===== src/rtl/div_unit.sv =====
// RV32 integer divide unit (DIV, DIVU, REM, REMU).
// Restoring radix-2 divider on operand magnitudes: 32 iterations in CALC,
// then sign correction in FIX. Divide-by-zero and signed overflow bypass
// the iterations and go straight to DONE with the architectural result.
// The result is held in a register so it is stable for the whole DONE cycle.
module div_unit (
    input  logic        CLK,
    input  logic        RST_X,
    input  logic        start,
    input  logic [1:0]  op,
    input  logic [4:0]  rd_in,
    input  logic [31:0] dividend,
    input  logic [31:0] divisor,
    output logic        busy,
    output logic        done,
    output logic        we,
    output logic [4:0]  rd,
    output logic [31:0] wd
);

    typedef enum logic [1:0] {
        IDLE = 2'd0,
        CALC = 2'd1,
        FIX  = 2'd2,
        DONE = 2'd3
    } state_t;

    state_t      state_q, state_d;
    logic [4:0]  cnt_q, cnt_d;
    logic [31:0] rem_q, rem_d;
    logic [31:0] quo_q, quo_d;
    logic [31:0] dvsr_q, dvsr_d;
    logic [31:0] wd_q, wd_d;
    logic [4:0]  rd_q, rd_d;
    logic        is_rem_q, is_rem_d;
    logic        neg_quo_q, neg_quo_d;
    logic        neg_rem_q, neg_rem_d;

    // Operand decode: op[0]=0 means signed, op[1]=1 means remainder.
    logic        op_signed;
    logic        op_rem;
    logic        a_neg;
    logic        b_neg;
    logic [31:0] a_mag;
    logic [31:0] b_mag;
    logic        div_zero;
    logic        sgn_ovf;
    logic [31:0] fast_res;

    // One restoring step: shift in next dividend bit, trial-subtract divisor.
    logic [32:0] shifted;
    logic [32:0] trial;

    // Sign-corrected results used in FIX.
    logic [31:0] quo_fix;
    logic [31:0] rem_fix;

    // Operand magnitudes, special-case detection and the per-iteration datapath.
    always_comb begin
        op_signed = ~op[0];
        op_rem    = op[1];
        a_neg     = op_signed & dividend[31];
        b_neg     = op_signed & divisor[31];
        a_mag     = a_neg ? (~dividend + 32'd1) : dividend;
        b_mag     = b_neg ? (~divisor + 32'd1) : divisor;
        div_zero  = (divisor == 32'd0);
        sgn_ovf   = op_signed && (dividend == 32'h8000_0000) && (divisor == 32'hFFFF_FFFF);
        if (div_zero) begin
            fast_res = op_rem ? dividend : 32'hFFFF_FFFF;
        end else begin
            fast_res = op_rem ? 32'd0 : 32'h8000_0000;
        end
        shifted = {rem_q, quo_q[31]};
        trial   = shifted - {1'b0, dvsr_q};
        quo_fix = neg_quo_q ? (~quo_q + 32'd1) : quo_q;
        rem_fix = neg_rem_q ? (~rem_q + 32'd1) : rem_q;
    end

    // Next-state and datapath next values; every _d defaults to its _q.
    always_comb begin
        state_d   = state_q;
        cnt_d     = cnt_q;
        rem_d     = rem_q;
        quo_d     = quo_q;
        dvsr_d    = dvsr_q;
        wd_d      = wd_q;
        rd_d      = rd_q;
        is_rem_d  = is_rem_q;
        neg_quo_d = neg_quo_q;
        neg_rem_d = neg_rem_q;
        case (state_q)
            IDLE: begin
                if (start) begin
                    rd_d      = rd_in;
                    is_rem_d  = op_rem;
                    neg_quo_d = a_neg ^ b_neg;
                    neg_rem_d = a_neg;
                    cnt_d     = 5'd0;
                    rem_d     = 32'd0;
                    quo_d     = a_mag;
                    dvsr_d    = b_mag;
                    if (div_zero || sgn_ovf) begin
                        wd_d    = fast_res;
                        state_d = DONE;
                    end else begin
                        state_d = CALC;
                    end
                end
            end
            CALC: begin
                // Dividend bits shift out of quo_q's top as quotient bits shift in.
                if (!trial[32]) begin
                    rem_d = trial[31:0];
                    quo_d = {quo_q[30:0], 1'b1};
                end else begin
                    rem_d = shifted[31:0];
                    quo_d = {quo_q[30:0], 1'b0};
                end
                cnt_d = cnt_q + 5'd1;
                if (cnt_q == 5'd31) begin
                    state_d = FIX;
                end
            end
            FIX: begin
                wd_d    = is_rem_q ? rem_fix : quo_fix;
                state_d = DONE;
            end
            DONE: begin
                state_d = IDLE;
            end
            default: begin
                state_d = IDLE;
            end
        endcase
    end

    // State register; reset aborts any operation in flight.
    always_ff @(posedge CLK) begin
        if (!RST_X) begin
            state_q <= IDLE;
        end else begin
            state_q <= state_d;
        end
    end

    // Datapath and captured-request registers.
    always_ff @(posedge CLK) begin
        if (!RST_X) begin
            cnt_q     <= 5'd0;
            rem_q     <= 32'd0;
            quo_q     <= 32'd0;
            dvsr_q    <= 32'd0;
            wd_q      <= 32'd0;
            rd_q      <= 5'd0;
            is_rem_q  <= 1'b0;
            neg_quo_q <= 1'b0;
            neg_rem_q <= 1'b0;
        end else begin
            cnt_q     <= cnt_d;
            rem_q     <= rem_d;
            quo_q     <= quo_d;
            dvsr_q    <= dvsr_d;
            wd_q      <= wd_d;
            rd_q      <= rd_d;
            is_rem_q  <= is_rem_d;
            neg_quo_q <= neg_quo_d;
            neg_rem_q <= neg_rem_d;
        end
    end

    assign busy = (state_q != IDLE);
    assign done = (state_q == DONE);
    assign we   = done & (|rd_q);
    assign rd   = rd_q;
    assign wd   = wd_q;

endmodule


===== config.mk =====
export PLATFORM = asap7
export DESIGN_NAME = div_unit
export DESIGN_NICKNAME = d
export VERILOG_FILES = /design/src/rtl/div_unit.sv
export SDC_FILE = /design/constraint.sdc
export NUM_CORES = 1
export LEC_CHECK = 0
export BUFFER_PORTS_ARGS = -buffer_cell BUFx2_ASAP7_75t_R
export CAP_MARGIN = 40
export CORE_MARGIN = 1
export CORE_UTILIZATION = 50
export CORNER = TC
export DETAILED_ROUTE_END_ITERATION = 12
export GPL_TIMING_DRIVEN = 0
export PLACE_DENSITY_LB_ADDON = 0.1
export RECOVER_POWER = 50
export SLEW_MARGIN = 10
export SYNTH_ARGS = -nofsm -noshare
export SYNTH_HDL_FRONTEND = slang
export SYNTH_SLANG_ARGS = --single-unit

===== constraint.sdc =====
# times in ps, capacitances in fF
create_clock -name CLK -period 610 [get_ports CLK]
set_input_delay 0 -clock CLK [delete_from_list [all_inputs] [get_ports CLK]]
set_output_delay 0 -clock CLK [all_outputs]
set_load 1 [all_outputs]

==> flow_summary.ini, run 1 <==
[sta]
setup_viol = 0
fin_worst_skew_ps = 6.26
tns_ps = 0
slew_viol_final = 0
min_period_over_period = 0.898
hold_viol = 0
holdWs_ps = 2.43
min_period_ps = 548
rsz0062_at_grt = false
timing.final.ws_setup_ps = 61.9
max_freq_mhz = 1820
tightest_slew_ps = 105
relSlewSlack = 0.673

[setup_path]
cp-end-kind = flip-flop
cpPeakStageDelay_ps = 77
start_kind = flip-flop
crit_chain = INVx1 > FAx1 > INVx1 > OA211x2 > OA31x2 > OAI21x1 > AND3x1 > OA211x2 > XOR2x2 > BUFx2 > BUFx2 > AND2x2 > AO21x1
cpLargestDelayFamily = compound AO/OA/AOI/OAI gates
arrival_ps = 620
cp_slowest_cell = DFFHQNx1
worstSetupPathType = reg -> reg
crit_fanout = 10
path_buf_inv = 4
cp.required_ps = 682

[drt]
vias = 15200
routed_via_density = 7.94
drcViolationCount = 0
drtIter0Drc = 266
first_pass_iters = 4
ant_nets = 0
wire_per_inst_um = 2.60
wirelength_um = 4970

[placement]
placedCellCount = 1734
gp_congestion = 0.642
dp_slack_ps = 60.5
hpwl_um = 3910
placement.io_buffers = 112

[grt]
grt_overflow = 0
grt_pass1_wl_um = 7450
grt_start_max_net_pins = 17
grt_pass1_vias = 13900
grt_usage = 0.137

[synth]
synth_top_area_frac = 0.234
ys.flop_type = DFFHQNx1
synth.area.top_cells = DFFHQNx1 23%, XNOR2x2 10%, AO21x1 7.7%
syn_nets = 1559
synth_compound_area_frac = 0.295
yosys.area_share.adder = 0.0144
synth_area_sq_um = 179
synth_warnings = 1
synth_xor_area_frac = 0.154
synth_comb_area_leader = compound AO/OA/AOI/OAI gates
synthCells = 1484
synth_most_common_cell = AO21x1
synth.avg_cell_area_sq_um = 0.120
ys_types = 38
synth_seq_area_share = 0.234
yosys.area.top_type = DFFHQNx1
ys_ff_latch = 143
synthSimpleGateAreaFrac = 0.236
async_flop_share = 0
synth_top_cells_by_count = 158 x AO21x1, 143 x DFFHQNx1, 134 x OA21x2

[power_and_ir_drop]
switchingPower_mw = 0.502
power_frac_seq = 0.250
p_int_mw = 0.888
comb_power_share = 0.543
ir_worst_vdd_v = 0.00323
finalPower_mw = 1.39
p_clk_frac = 0.207
sw_frac_of_total = 0.361
p_leak_nw = 208
p_per_area_nw_per_um2 = 6720

[floorplanning]
die_h_um = 20.9
placement_rows = 69
chipWidth_um = 20.9
core_sq_um = 351
start_util = 0.509
design.die.area_sq_um = 437
num_io_pins = 114

[final_layout]
final_nets = 1838
diodes = 0
drive_above_1_share = 0.530
nFillCells = 2010
area_delta_synth_final_pct = 15.9
fin_cells = 1913

[run_status]
status = finished clean

[run]
drv_cap = 0

[clocking]
numCtsBuffers = 17
clk_pin_slew_worst_paths_ps = 17
root_buffer = BUFx4
cts_tree = done
cts_setup_buffers = 0
clk_latency_ps = 87
h-tree-depth = 4
cts_sinks = 143
clockBufferDepth = 2

[min_path]
hold_class = in -> reg
==> kinds of logic after synthesis <==
family,after synthesis
and+or+nand+nor,455
AOI/OAI and AO/OA,491
buffers and inverters,204
adders and majority gates,19
DFF,143
xor gates and xnor gates,172
==> placed cells by master, fill, tap and decap left out, types with 13 or more instances in the layout <==
master | netlist | final
XOR2x2 | 58 | 58
MAJx2 | 18 | 18
AND3x1 | 66 | 66
NAND3x1 | 15 | 15
DFFHQNx1 | 143 | 143
AND4x1 | 19 | 19
OR3x1 | 90 | 90
OA211x2 | 82 | 82
AND5x1 | 14 | 14
XNOR2x2 | 114 | 114
OR2x2 | 35 | 35
OR4x1 | 13 | 13
OAI22x1 | 22 | 22
INVx1 | 102 | 102
OA21x2 | 134 | 134
NAND2x1 | 65 | 65
BUFx2 | 99 | 363
OAI21x1 | 19 | 19
AO21x1 | 158 | 158
BUFx10 | 0 | 20
AO32x1 | 36 | 36
NOR2x1 | 32 | 32
AND2x2 | 98 | 98
==> worst paths after layout <==
path | startpoint | endpoint | slack, ps | cells after the start
max | rem_q[0] | rem_q[30] | 62 | 13
min | start | state_q[0] | 2 | 5
max reg2reg | rem_q[0] | rem_q[30] | 62 | 13
min reg2reg | cnt_q[4] | state_q[1] | 80 | 2
==> power by group through the flow <==
| stage | combinational [mW] | clock (mW) | sequential, mW |
|---|---|---|---|
| after detailed placement | 0.732 | 0 | 0.356 |
| after global placement | 0.727 | 0 | 0.356 |
| after floorplan | 0.639 | 0 | 0.350 |
| after global routing | 0.782 | 0.297 | 0.349 |
| after CTS | 0.752 | 0.288 | 0.347 |
| final | 0.755 | 0.288 | 0.348 |
==> worst reg2reg max path, stage by stage (launching register included) <==
cell	delay [ps]
DFFHQNx1	77
INVx1	38
FAx1	44
INVx1	22
OA211x2	45
OA31x2	32
OAI21x1	15
AND3x1	38
OA211x2	35
XOR2x2	27
BUFx2	36
BUFx2	56
AND2x2	46
AO21x1	25
==> registers in the layout (all words and copies together) (netlist names) <==
signal     flops
dvsr_q        32
is_rem_q       1
rem_q         32
quo_q         32
cnt_q          5
neg_rem_q      1
wd            32
rd             5
neg_quo_q      1
state_q        2
==> through the flow <==
stage	instance area, sq um	util
after global placement	191	0.543
after global routing	207	0.590
after detailed placement	191	0.543
after CTS	207	0.589
final	207	0.590
after floorplan	179	-
==> per-layer routing <==
| layer | GRT usage | vias up | wire length (um) |
|---|---|---|---|
| M7 | 0 | - | 7 |
| M6 | 0 | 4 | 0 |
| M5 | 0.0277 | 4 | 119 |
| M4 | 0.0290 | 107 | 518 |
| M3 | 0.304 | 907 | 2550 |
| M2 | 0.297 | 8319 | 1770 |
| M1 | - | 5839 | - |
==> cell type report <==
cell class | count | area, sq um | share of cell area
plain buffers | 102 | 7.48 | 0.0361
clock buffers | 30 | 5.38 | 0.0260
clock inverters | 1 | 0.0729 | 0.000352
inverters | 102 | 4.46 | 0.0216
multi-input cells | 1137 | 125 | 0.603
flip-flops and latches | 143 | 41.7 | 0.201
well taps | 138 | 4.02 | 0.0194
repair buffers | 260 | 19.0 | 0.0916
==> what timing repair did <==
action	CTS	global route
hold buffers	147	1
endpoints found under the hold margin	103	1
resized for setup	0	0
No activity file was read; power rests on OpenSTA's default activity.
==> run 2, diff against run 1 <==
--- a/config.mk
+++ b/config.mk
@@ -12,6 +12,7 @@
 export CORNER = TC
 export DETAILED_ROUTE_END_ITERATION = 12
 export GPL_TIMING_DRIVEN = 0
+export HOLD_SLACK_MARGIN = 15.0
 export PLACE_DENSITY_LB_ADDON = 0.1
 export RECOVER_POWER = 50
 export SLEW_MARGIN = 10
==> constraint.sdc (replaced) <==
# times in ps, capacitances in fF
create_clock -name CLK -period 580 [get_ports CLK]
set_input_delay 0 -clock CLK [delete_from_list [all_inputs] [get_ports CLK]]
set_output_delay 0 -clock CLK [all_outputs]
set_load 1 [all_outputs]
==> flow_summary.ini, run 2 (same netlist as run 1, synthesis figures left out) <==
[power_and_ir_drop]
switchingPower_mw = 0.532
comb_power_share = 0.547
p_int_mw = 0.943
sw_frac_of_total = 0.361
power_frac_seq = 0.248
p_clk_frac = 0.205
p_leak_nw = 214
p_per_area_nw_per_um2 = 6950
ir_worst_vdd_v = 0.00341

[setup_path]
cpPeakStageDelay_ps = 78
arrival_ps = 623
r2r_slack_ps = 28
path_depth = 13
worstSetupPathType = reg -> reg
crit_fanout = 10
start_kind = flip-flop
crit_chain = INVx1 > FAx1 > INVx1 > OA211x2 > OA31x2 > OAI21x1 > AND3x1 > OA211x2 > XOR2x2 > BUFx2 > BUFx2 > AND2x2 > AO21x1
cp-end-kind = flip-flop
critical_path.startpoint = rem_q[0]
path_buf_inv = 4
rr_worst_depth = 13
cp_slowest_cell = DFFHQNx1
cpLargestDelayFamily = buffers and inverters
r2r_end = rem_q[30]
r2r-start = rem_q[0]
crit_path_end = rem_q[30]
cp.required_ps = 651

[final_layout]
final_area_sq_um = 212
regArea_sq_um = 41.7
multiInputGateArea_sq_um = 125
final_util = 0.604
final_nets = 1909
area_delta_synth_final_pct = 18.8
diodes = 0
fin_cells = 1984
final_cell_mix = 434 x BUFx2, 158 x AO21x1, 143 x DFFHQNx1
final_common_cell = BUFx2
nFillCells = 2005
drive_above_1_share = 0.548

[placement]
dp_slack_ps = 30.5
placed_area_sq_um = 191
hpwl_um = 3910
placedCellCount = 1734
placement.io_buffers = 112
gp_congestion = 0.642

[sta]
rsz0062_at_grt = false
slew_viol_final = 0
hold_viol = 0
tightest_slew_ps = 105
timing.final.ws_setup_ps = 28.3
setup_viol = 0
tns_ps = 0
min_period_ps = 552
fin_worst_skew_ps = 5.92
relSlewSlack = 0.671
max_freq_mhz = 1810
min_period_over_period = 0.951

[floorplanning]
placement_rows = 69
design.die.area_sq_um = 437
chipWidth_um = 20.9
start_util = 0.509
core_sq_um = 351
die_h_um = 20.9
num_io_pins = 114

[clocking]
clk_pin_slew_worst_paths_ps = 15
cts_tree = done
h-tree-depth = 4
cts_setup_buffers = 0
cts-hold-fix-buffers = 219
clk_latency_ps = 87
cts_sinks = 143
cts_resized = 0
root_buffer = BUFx4
numCtsBuffers = 17
clockBufferDepth = 2

[drt]
drtIter0Drc = 312
drcViolationCount = 0
wire_per_inst_um = 2.54
wirelength_um = 5040
first_pass_iters = 4
routed_via_density = 7.85
ant_nets = 0
vias = 15600

[run]
drv_cap = 0

[grt]
grt_overflow = 0
grt_pass1_wl_um = 7580
grt_usage = 0.139
grt_pass1_vias = 14300
grt_start_max_net_pins = 17

[min_path]
hold_class = in -> reg

[run_status]
status = finished clean
[run 2: metal layers]
metal / routed length [um] / vias up / part of all wire / global-route usage
M1: - / 5981 / - / -
M2: 1780 / 8483 / 0.35 / 0.299
M3: 2610 / 991 / 0.52 / 0.311
M4: 536 / 108 / 0.11 / 0.0319
M5: 114 / 2 / 0.023 / 0.0265
M6: 1 / 0 / 0.00020 / 0
M7: 0 / - / 0 / 0
[run 2: final cells by class]
type,count,share of cell area
plain buffers,102,0.0353
clock buffers,30,0.0254
clock inverters,1,0.000344
inverters,102,0.0210
multi-input cells,1137,0.589
flip-flops and latches,143,0.197
well taps,138,0.0190
repair buffers,331,0.114
[run 2: how the worst min path moves through the flow]
stage                       startpoint  cells after the start          to  slack [ps]
final                            op[0]                      5   neg_quo_q          20
after global routing       dividend[0]                      5    quo_q[0]          16
after CTS                 dividend[26]                      7   quo_q[26]          16
after detailed placement   divisor[29]                      3  dvsr_q[29]          43
after global placement     divisor[30]                      3  dvsr_q[30]          43
after floorplan            divisor[29]                      2  dvsr_q[29]          18
[run 2: power by group through the flow]
stage | Sequential (mW) | Clock, mW | Combinational (mW)
final | 0.366 | 0.303 | 0.807
after global routing | 0.367 | 0.312 | 0.835
after CTS | 0.365 | 0.303 | 0.803
after detailed placement | 0.374 | 0 | 0.770
after global placement | 0.374 | 0 | 0.765
after floorplan | 0.368 | 0 | 0.672
[run 2: worst reg2reg max path, stage delays in order (launching register included)]
cell	delay (ps)
DFFHQNx1	78
INVx1	40
FAx1	45
INVx1	22
OA211x2	45
OA31x2	32
OAI21x1	15
AND3x1	38
OA211x2	35
XOR2x2	27
BUFx2	36
BUFx2	55
AND2x2	46
AO21x1	25
[run 2: stage by stage]
step / hold WS [ps] / power (mW)
after floorplan: 18.2 / 1.04
after global placement: 42.7 / 1.14
after detailed placement: 42.8 / 1.14
after CTS: 16.1 / 1.47
after global routing: 16.3 / 1.51
final: 19.7 / 1.48
==> run 3, diff against run 2 <==
--- a/config.mk
+++ b/config.mk
@@ -5,8 +5,10 @@
 export SDC_FILE = /design/constraint.sdc
 export NUM_CORES = 1
 export LEC_CHECK = 0
+export ABC_AREA = 1
 export BUFFER_PORTS_ARGS = -buffer_cell BUFx2_ASAP7_75t_R
 export CAP_MARGIN = 40
+export CORE_ASPECT_RATIO = 0.5
 export CORE_MARGIN = 1
 export CORE_UTILIZATION = 50
 export CORNER = TC
==> flow_summary.ini, run 3 <==
[setup_path]
path_common_cell = AOI21x1
rr_worst_depth = 16
critical_path.startpoint = quo_q[31]
path_buf_inv = 4
arrival_ps = 565
cpPeakStageDelay_ps = 72
r2r_end = rem_q[29]
r2r-start = quo_q[31]
crit_chain = INVx1 > NOR2x1 > INVx1 > FAx1 > INVx1 > OAI21x1 > AOI21x1 > NAND2x1 > AOI21x1 > OAI21x1 > NAND3x2 > NAND2x2 > BUFx6f > AOI21x1 > NAND2x1 > AOI21x1
cp-end-kind = flip-flop
crit_fanout = 10
r2r_slack_ps = 79
cpLargestDelayFamily = simple AND/OR/NAND/NOR gates
cp_slowest_cell = DFFHQNx1
path_depth = 16
worstSetupPathType = reg -> reg
start_kind = flip-flop
cp.required_ps = 644

[clocking]
h-tree-depth = 4
cts_tree = done
cts_resized = 0
cts_sinks = 143
root_buffer = BUFx8
clk_pin_slew_worst_paths_ps = 14
clk_latency_ps = 85
numCtsBuffers = 17
clockBufferDepth = 2

[grt]
grt_overflow = 0
grt_pass1_wl_um = 9600
grt_usage = 0.147
grt_start_max_net_pins = 17
grt_pass1_vias = 17100

[floorplanning]
start_util = 0.513
die_h_um = 16.9
placement_rows = 54
core_sq_um = 435
num_io_pins = 114
design.die.area_sq_um = 539
chipWidth_um = 31.8

[final_layout]
nFillCells = 2543
final_common_cell = BUFx2
regArea_sq_um = 41.7
fin_cells = 2601
final_nets = 2527
final_util = 0.608
multiInputGateArea_sq_um = 161
drive_above_1_share = 0.343
diodes = 0
final_cell_mix = 482 x BUFx2, 269 x NAND2x1, 255 x NOR2x1
area_delta_synth_final_pct = 18.7

[synth]
ys_types = 37
ys.flop_type = DFFHQNx1
synth.avg_cell_area_sq_um = 0.110
syn_nets = 2103
synth.area.top_cells = DFFHQNx1 19%, AOI21x1 13%, NAND2x1 11%
synth_seq_area_share = 0.187
async_flop_share = 0
synth_area_sq_um = 223
yosys.area.top_type = DFFHQNx1
synthCells = 2028
ys_ff_latch = 143
synth_most_common_cell = NAND2x1
synth_top_area_frac = 0.187
synth_top_cells_by_count = 269 x NAND2x1, 255 x NOR2x1, 249 x AOI21x1
synth_warnings = 1

[placement]
placedCellCount = 2275
placement.io_buffers = 111
gp_congestion = 0.619
hpwl_um = 5070

[min_path]
hold-path-endpoint = wd[21]
holdPathStages = 8
worstHoldStart = dividend[21]
hold_class = in -> reg

[drt]
wirelength_um = 6540
wire_per_inst_um = 2.52
ant_nets = 0
drcViolationCount = 0
drtIter0Drc = 237
first_pass_iters = 4
routed_via_density = 7.36
vias = 19100

[power_and_ir_drop]
comb_power_share = 0.701
p_int_mw = 1.42
p_clk_frac = 0.153
sw_frac_of_total = 0.504
power_frac_seq = 0.147
p_per_area_nw_per_um2 = 10800
p_leak_nw = 247
switchingPower_mw = 1.44
ir_worst_vdd_v = 0.00579

[sta]
min_period_over_period = 0.864
holdWs_ps = 18.0
min_period_ps = 501
relSlewSlack = 0.589
fin_worst_skew_ps = 9.70
slew_viol_final = 0
setup_viol = 0
hold_viol = 0
tns_ps = 0
rsz0062_at_grt = false
max_freq_mhz = 2000
tightest_slew_ps = 131

[run]
drv_cap = 0

[run_status]
status = finished clean
-- run 3: cell type report --
class,count,area share
Multi-Input combinational cell,1528,0.608
Sequential cell,143,0.158
Timing Repair Buffer,405,0.112
Inverter,247,0.0412
Buffer,110,0.0346
Clock buffer,26,0.0285
Tap cell,136,0.0150
Clock inverter,6,0.00309
-- run 3: how the worst max path moves through the flow --
| stage | endpoint | slack, ps |
|---|---|---|
| after floorplan | rem_q[31] | 155 |
| after global placement | rem_q[30] | 95 |
| after detailed placement | rem_q[29] | 92 |
| after CTS | rem_q[30] | 89 |
| after global routing | rem_q[29] | 63 |
| final | rem_q[29] | 79 |
-- run 3: cells by family (layout without fill, tap and decap cells) --
group | count (synthesis) | in the layout | synth area share
XOR/XNOR | 125 | 125 | 0.0901
adder cells (fa/ha/maj) | 1 | 1 | 0.000916
flip-flops | 143 | 143 | 0.187
AND/OR/NAND/NOR | 735 | 735 | 0.309
buffers and inverters | 357 | 794 | 0.0901
AO/OA/AOI/OAI | 667 | 667 | 0.323
-- run 3: metrics by stage --
| stage | power (mW) | cell area [sq um] | setup slack, ps |
|---|---|---|---|
| 5_1_grt | 2.95 | 264 | 62.5 |
| 3_3_place_gp | 2.36 | 235 | 95.0 |
| 3_5_place_dp | 2.36 | 235 | 92.3 |
| 2_1_floorplan | 2.12 | 223 | 155 |
| 6_report | 2.86 | 264 | 78.9 |
| 4_1_cts | 2.84 | 265 | 89.1 |
-- run 3: worst min-delay path, cell delays in order --
cell     delay (ps)
BUFx2            15
BUFx2            20
BUFx2            22
NOR2x1           11
OR3x1            17
NAND2x1           9
NOR2x1           11
NOR2x1           11
-- run 3: repair_timing --
| action | CTS | global route |
|---|---|---|
| endpoints found under the hold margin | 110 | 0 |
| hold buffers | 294 | 0 |
| setup buffers | 0 | 0 |
-- run 3: metal layers --
metal,GRT usage,vias to the layer above,wire length [um],part of all wire
M2,0.373,10400,2650,0.41
M1,-,7434,-,-
M3,0.278,1186,2960,0.45
M4,0.0439,116,818,0.13
M7,0,-,0,0
M6,0,0,6,0.00092
M5,0.0194,4,105,0.016
-- run 3: power groups by stage --
stage               clock network (mW)  registers (mW)  logic (mW)
floorplan                            0           0.419        1.70
global placement                     0           0.427        1.93
detailed placement                   0           0.427        1.94
CTS                              0.435           0.419        1.99
global route                     0.447           0.421        2.08
finish                           0.436           0.419        2.00
